<file path="src/rtl/conv_stream_engine.sv">
// Streaming KxK convolution engine: raster pixels in, valid-padding stride-1 results out.
// Optional CONV_RELU_EN clamps negative results to zero before they are registered.
module conv_stream_engine #(
   parameter int DATA_WIDTH   = 20,
   parameter int WEIGHT_WIDTH = 8,
   parameter int IFM_WIDTH    = 8,
   parameter int KERNEL_SIZE  = 3,
   parameter int IMG_WIDTH    = 8,
   parameter int IMG_HEIGHT   = 8
) (
   input  logic                                        clk1,
   input  logic                                        rst_n,
   input  logic                                        set_wgt,
   input  logic [WEIGHT_WIDTH*KERNEL_SIZE*KERNEL_SIZE-1:0] wgt,
   input  logic                                        ifm_valid,
   output logic                                        ifm_ready,
   input  logic [IFM_WIDTH-1:0]                        ifm,
   output logic                                        out_valid,
   input  logic                                        out_ready,
   output logic [DATA_WIDTH-1:0]                       data_output,
   output logic                                        out_last
);

   localparam int K      = KERNEL_SIZE;
   localparam int KK     = K * K;
   localparam int WGT_W  = WEIGHT_WIDTH * KK;
   localparam int COL_W  = (IMG_WIDTH  > 1) ? $clog2(IMG_WIDTH)  : 1;
   localparam int ROW_W  = (IMG_HEIGHT > 1) ? $clog2(IMG_HEIGHT) : 1;
   // K-1 full rows of history plus the K-1 older pixels of the current window row
   localparam int LB_LEN = (K - 1) * IMG_WIDTH + K - 1;

   localparam logic [COL_W-1:0] COL_LAST = COL_W'(IMG_WIDTH - 1);
   localparam logic [ROW_W-1:0] ROW_LAST = ROW_W'(IMG_HEIGHT - 1);
   localparam logic [COL_W-1:0] COL_WIN  = COL_W'(K - 1);
   localparam logic [ROW_W-1:0] ROW_WIN  = ROW_W'(K - 1);

   typedef enum logic [1:0] {
      S_IDLE  = 2'd0,
      S_RUN   = 2'd1,
      S_FLUSH = 2'd2
   } state_t;

   state_t                   state_reg;
   logic                     wgt_loaded_reg;
   logic [WGT_W-1:0]         wgt_reg;
   logic [COL_W-1:0]         col_reg;
   logic [ROW_W-1:0]         row_reg;
   logic [IFM_WIDTH-1:0]     lb_reg [LB_LEN];
   logic                     out_valid_reg;
   logic                     out_last_reg;
   logic [DATA_WIDTH-1:0]    data_reg;

   logic                     accept;
   logic                     consume;
   logic                     pix_last;
   logic                     win_done;
   logic [DATA_WIDTH-1:0]    prod [KK];
   logic [DATA_WIDTH-1:0]    sum_next;
   logic [DATA_WIDTH-1:0]    result_next;

   always_comb begin
      ifm_ready = 1'b0;
      case (state_reg)
         S_IDLE:  ifm_ready = wgt_loaded_reg;
         S_RUN:   ifm_ready = !out_valid_reg || out_ready;
         default: ifm_ready = 1'b0;
      endcase
   end

   assign accept      = ifm_valid && ifm_ready;
   assign consume     = out_valid_reg && out_ready;
   assign pix_last    = (row_reg == ROW_LAST) && (col_reg == COL_LAST);
   assign win_done    = (row_reg >= ROW_WIN) && (col_reg >= COL_WIN);
   assign out_valid   = out_valid_reg;
   assign out_last    = out_last_reg;
   assign data_output = data_reg;

   // Pixel history: index 0 is the pixel accepted one handshake ago.
   generate
      for (genvar gi = 0; gi < LB_LEN; gi++) begin : g_lb
         always_ff @(posedge clk1) begin
            if (rst_n) begin
               lb_reg[gi] <= '0;
            end else if (accept) begin
               if (gi == 0) lb_reg[gi] <= ifm;
               else         lb_reg[gi] <= lb_reg[(gi > 0) ? gi - 1 : 0];
            end
         end
      end
   endgenerate

   // Window taps include the pixel being accepted, so the result is ready on its edge.
   // Arithmetic is done modulo 2^DATA_WIDTH, which equals truncating the guarded full sum.
   generate
      for (genvar gi = 0; gi < KK; gi++) begin : g_tap
         localparam int RI = gi / K;
         localparam int CJ = gi % K;
         localparam int D  = (K - 1 - RI) * IMG_WIDTH + (K - 1 - CJ);
         logic [IFM_WIDTH-1:0]  pix;
         logic [DATA_WIDTH-1:0] pix_ext;
         logic [DATA_WIDTH-1:0] wgt_ext;
         if (D == 0) begin : g_new
            assign pix = ifm;
         end else begin : g_old
            assign pix = lb_reg[D - 1];
         end
         assign pix_ext  = DATA_WIDTH'(pix);
         assign wgt_ext  = DATA_WIDTH'($signed(wgt_reg[gi*WEIGHT_WIDTH +: WEIGHT_WIDTH]));
         assign prod[gi] = pix_ext * wgt_ext;
      end
   endgenerate

   always_comb begin
      sum_next = '0;
      for (int n = 0; n < KK; n++) begin
         sum_next = sum_next + prod[n];
      end
   end

`ifdef CONV_RELU_EN
   assign result_next = sum_next[DATA_WIDTH-1] ? '0 : sum_next;
`else
   assign result_next = sum_next;
`endif

   always_ff @(posedge clk1) begin
      if (rst_n) begin
         state_reg      <= S_IDLE;
         wgt_loaded_reg <= 1'b0;
         wgt_reg        <= '0;
         col_reg        <= '0;
         row_reg        <= '0;
         out_valid_reg  <= 1'b0;
         out_last_reg   <= 1'b0;
         data_reg       <= '0;
      end else begin
         if (accept && win_done) begin
            data_reg      <= result_next;
            out_valid_reg <= 1'b1;
            out_last_reg  <= pix_last;
         end else if (consume) begin
            out_valid_reg <= 1'b0;
            out_last_reg  <= 1'b0;
         end

         if (accept) begin
            if (pix_last) begin
               col_reg <= '0;
               row_reg <= '0;
            end else if (col_reg == COL_LAST) begin
               col_reg <= '0;
               row_reg <= row_reg + 1'b1;
            end else begin
               col_reg <= col_reg + 1'b1;
            end
         end

         case (state_reg)
            S_IDLE: begin
               if (set_wgt) begin
                  wgt_reg        <= wgt;
                  wgt_loaded_reg <= 1'b1;
               end
               if (accept) state_reg <= pix_last ? S_FLUSH : S_RUN;
            end
            S_RUN: begin
               if (accept && pix_last) state_reg <= S_FLUSH;
            end
            S_FLUSH: begin
               if (consume) state_reg <= S_IDLE;
            end
            default: state_reg <= S_IDLE;
         endcase
      end
   end

endmodule

</file>
<file path="config.mk">
export PLATFORM = ihp-sg13g2
export DESIGN_NAME = conv_stream_engine
export DESIGN_NICKNAME = d
export VERILOG_FILES = /design/src/rtl/conv_stream_engine.sv
export SDC_FILE = /design/constraint.sdc
export NUM_CORES = 2
export LEC_CHECK = 0
export BUFFER_PORTS_ARGS = -buffer_cell sg13g2_buf_2
export CAP_MARGIN = 10
export CORE_ASPECT_RATIO = 0.9
export CORE_MARGIN = 25
export CORE_UTILIZATION = 54
export CTS_CLUSTER_SIZE = 7
export DETAILED_ROUTE_END_ITERATION = 6
export PLACE_DENSITY_LB_ADDON = 0.08
export SETUP_SLACK_MARGIN = 0.4
export SKIP_CTS_REPAIR_TIMING = 1
export SYNTH_ARGS = -nofsm -noshare
export SYNTH_HDL_FRONTEND = slang
export SYNTH_SLANG_ARGS = --single-unit
</file>
<file path="constraint.sdc">
create_clock -name clk1 -period 7.2 [get_ports clk1]
set_input_delay 1.44 -clock clk1 [delete_from_list [all_inputs] [get_ports clk1]]
set_output_delay 1.44 -clock clk1 [all_outputs]
set_load 0.03 [all_outputs]
</file>
==> out/metrics.csv <==
metric;value;unit
result of the run;complete, no violations;
largest net degree at the start of global routing;9;
ranking of synthesized cells by area;dfrbpq_1 17%, xnor2_1 16%, nand2_1 14%;
placed insts;6598;
FF+latch count, synth;247;
DIE WIDTH;437;um
Leakage Power;3.84;uW
number of buffers added by the clock tree synthesis step;45;
CTS Buffer Depth;3;
worst-case clock skew;0.0222;ns
floorplan core area;133000;sq um
Congestion Overflow GR;0;
gate count of the mapped netlist;6462;
Peak Freq;151;MHz
number of nets with antenna violations after detailed routing;0;
library cell occupying the most area in the post-synthesis netlist;dfrbpq_1;
die span in y;398;um
final setup violation count;0;
Antenna diodes;0;
Critical Path Source Type;input port;
GRT Util Overall;0.118;
Final Net Count;6806;
max-slew headroom at the worst pin;0.769;
share of the clock period used by the worst path;0.919;
Clk Tree Root Cell;buf_16;
DP HPWL;137;mm
number of vias in the routed layout;40900;
# rows;91;
class of the tightest hold or removal check;reg -> reg;
Worst IR Drop VDD;0.00509;V
Clock H-tree levels;3;
post-detailed-route wirelength per cell;24.5;um
net switching fraction of the power;0.366;
Slowest-stage cell, CP;mux2_1;
number of max-capacitance violations reported;0;
Detailed Route Iter0 Violations;2488;
Netlist cell types;38;
Metal4 WL;5.97;mm
global-route wire length before repair;251;mm
Cell Area, Synth;72800;sq um
min setup slack post-route;0.581;ns
Critical Path AT;6.79;ns
Internal Power;4050;uW
DRT Pass-1 Iters;6;
category of the critical setup timing path;in -> reg;
register share of total power;0.307;
drt via density;6.08;
Sum Neg Setup Slack;0;ns
drt drc;0;
share of final-layout standard cells stronger than drive strength 1;0.0336;
top cell type's share of synthesized area;0.166;
Die ar.;174000;sq um
most common cell after layout, fill and taps aside;nand2_1;
pins over their fanout limit;0;
CTS sink cnt;247;
share of total power in the clock network;0.239;
Post-synth top flop;dfrbpq_1;
clock latency at the later pin of the worst-skew pair;0.29;ns
tap cell count;0;
maximum fanout encountered on the critical timing path;8;
Metal3 routed WL;76.9;mm
I/O pins;108;
PD cells;84.5;nW/um^2
vias in the first global route;38800;
power after layout;6400;uW
count of input and output buffers;107;
starting density of the core;0.548;
sequential cell area fraction in the yosys report;0.166;
Worst Path Required;7.37;ns
flip-flop count of the largest register after layout;144;
number of non-filler instances in the completed layout;6724;
Worst-Margin Slew;0.578;ns
endpoint type of the worst setup path;flop;
net switching power figure;2340;uW
final-report max-slew violation count;0;
setup repair after global routing missed its margin;no;
Fin. Hold Viols;0;
relative area change from synthesis to final layout;3.96;%
TritonCTS clock tree;done;
clock input transition at the sequential cells of the worst setup and hold paths;0.03;ns
synthesized area divided by synthesized cell count;11.3;sq um
detailed-route wire length;165;mm
Crit path largest cell delay;0.26;ns
count of yosys warnings during synthesis;1;
final RePlAce weighted congestion;0.498;
final critical-path required period;6.62;ns
commonest cells after routing, fill and taps aside;1,386 x nand2_1, 807 x xnor2_1, 565 x a21oi_1;
worst setup slack after placement;0.0209;ns
Gate power share;0.455;
routed length on Metal2;81.7;mm
antenna violations before repair;0;
==> per-stage QoR <==
stage	utilization	instance area (sq um)	hold WS (ns)
global route	0.570	75700	0.298
detailed placement	0.547	72700	0.282
global placement	0.547	72700	0.279
floorplan	-	74600	0.270
finish	0.570	75700	0.280
CTS	0.564	75000	0.284
==> critical path: cells and delay by family <==
| kind | cells | cell delay [ns] |
|---|---|---|
| buf+inv | 6 | 0.74 |
| xor+xnor | 7 | 1.05 |
| compound gates | 19 | 2.44 |
| simple gates | 7 | 0.87 |
| mux | 1 | 0.26 |
==> synth_stat cells, types with 133 or more instances <==
cell	n
nor2_1	423
dfrbpq_1	247
nor2b_1	133
o21ai_1	518
xor2_1	328
nand2b_1	183
or2_1	143
a21oi_1	567
xnor2_1	807
and2_1	167
buf_1	491
inv_1	188
nand2_1	1388
==> kinds of logic after synthesis <==
| group | Yosys count | share of synthesized area |
|---|---|---|
| AO/OA/AOI/OAI | 1394 | 0.188 |
| XOR/XNOR | 1135 | 0.226 |
| buffers and inverters | 828 | 0.0953 |
| flip-flops | 247 | 0.166 |
| multiplexers | 40 | 0.00997 |
| other | 1 | 0.0000997 |
| AND/OR/NAND/NOR | 2817 | 0.314 |
==> final timing paths <==
check	from	endpoint	slack [ns]	cells past startpoint
hold / removal	lb_reg[3][0]	lb_reg[3][8]	0.28	2
setup reg to reg	lb_reg[0][0]	data_output[19]	0.92	41
setup / recovery	ifm[1]	data_output[19]	0.58	40
hold reg to reg	lb_reg[3][0]	lb_reg[3][8]	0.28	2
==> per-layer routing <==
metal / up-vias / share of wire / track usage
Metal4: 21 / 0.036 / 0.000595
Metal2: 18500 / 0.50 / 0.273
Metal5: - / 0.0014 / 0
Metal1: 21400 / - / -
Metal3: 1023 / 0.47 / 0.205
==> cell type report <==
class | instances | area (sq um)
fillers | 7947 | 57200
multi-input cells | 5386 | 53800
flip-flops and latches | 247 | 12100
repair buffers | 603 | 4680
clock buffers | 50 | 2270
tie cells | 247 | 1790
inverters | 191 | 1050
==> power by group through the flow <==
stage	registers, uW	logic [uW]	clock network, uW
2_1_floorplan	1940	2160	0
3_3_place_gp	1970	2680	0
3_5_place_dp	1980	2700	0
4_1_cts	1960	2720	1540
5_1_grt	1970	3160	1600
6_report	1960	2910	1530
(Power assumes the default switching activity.)
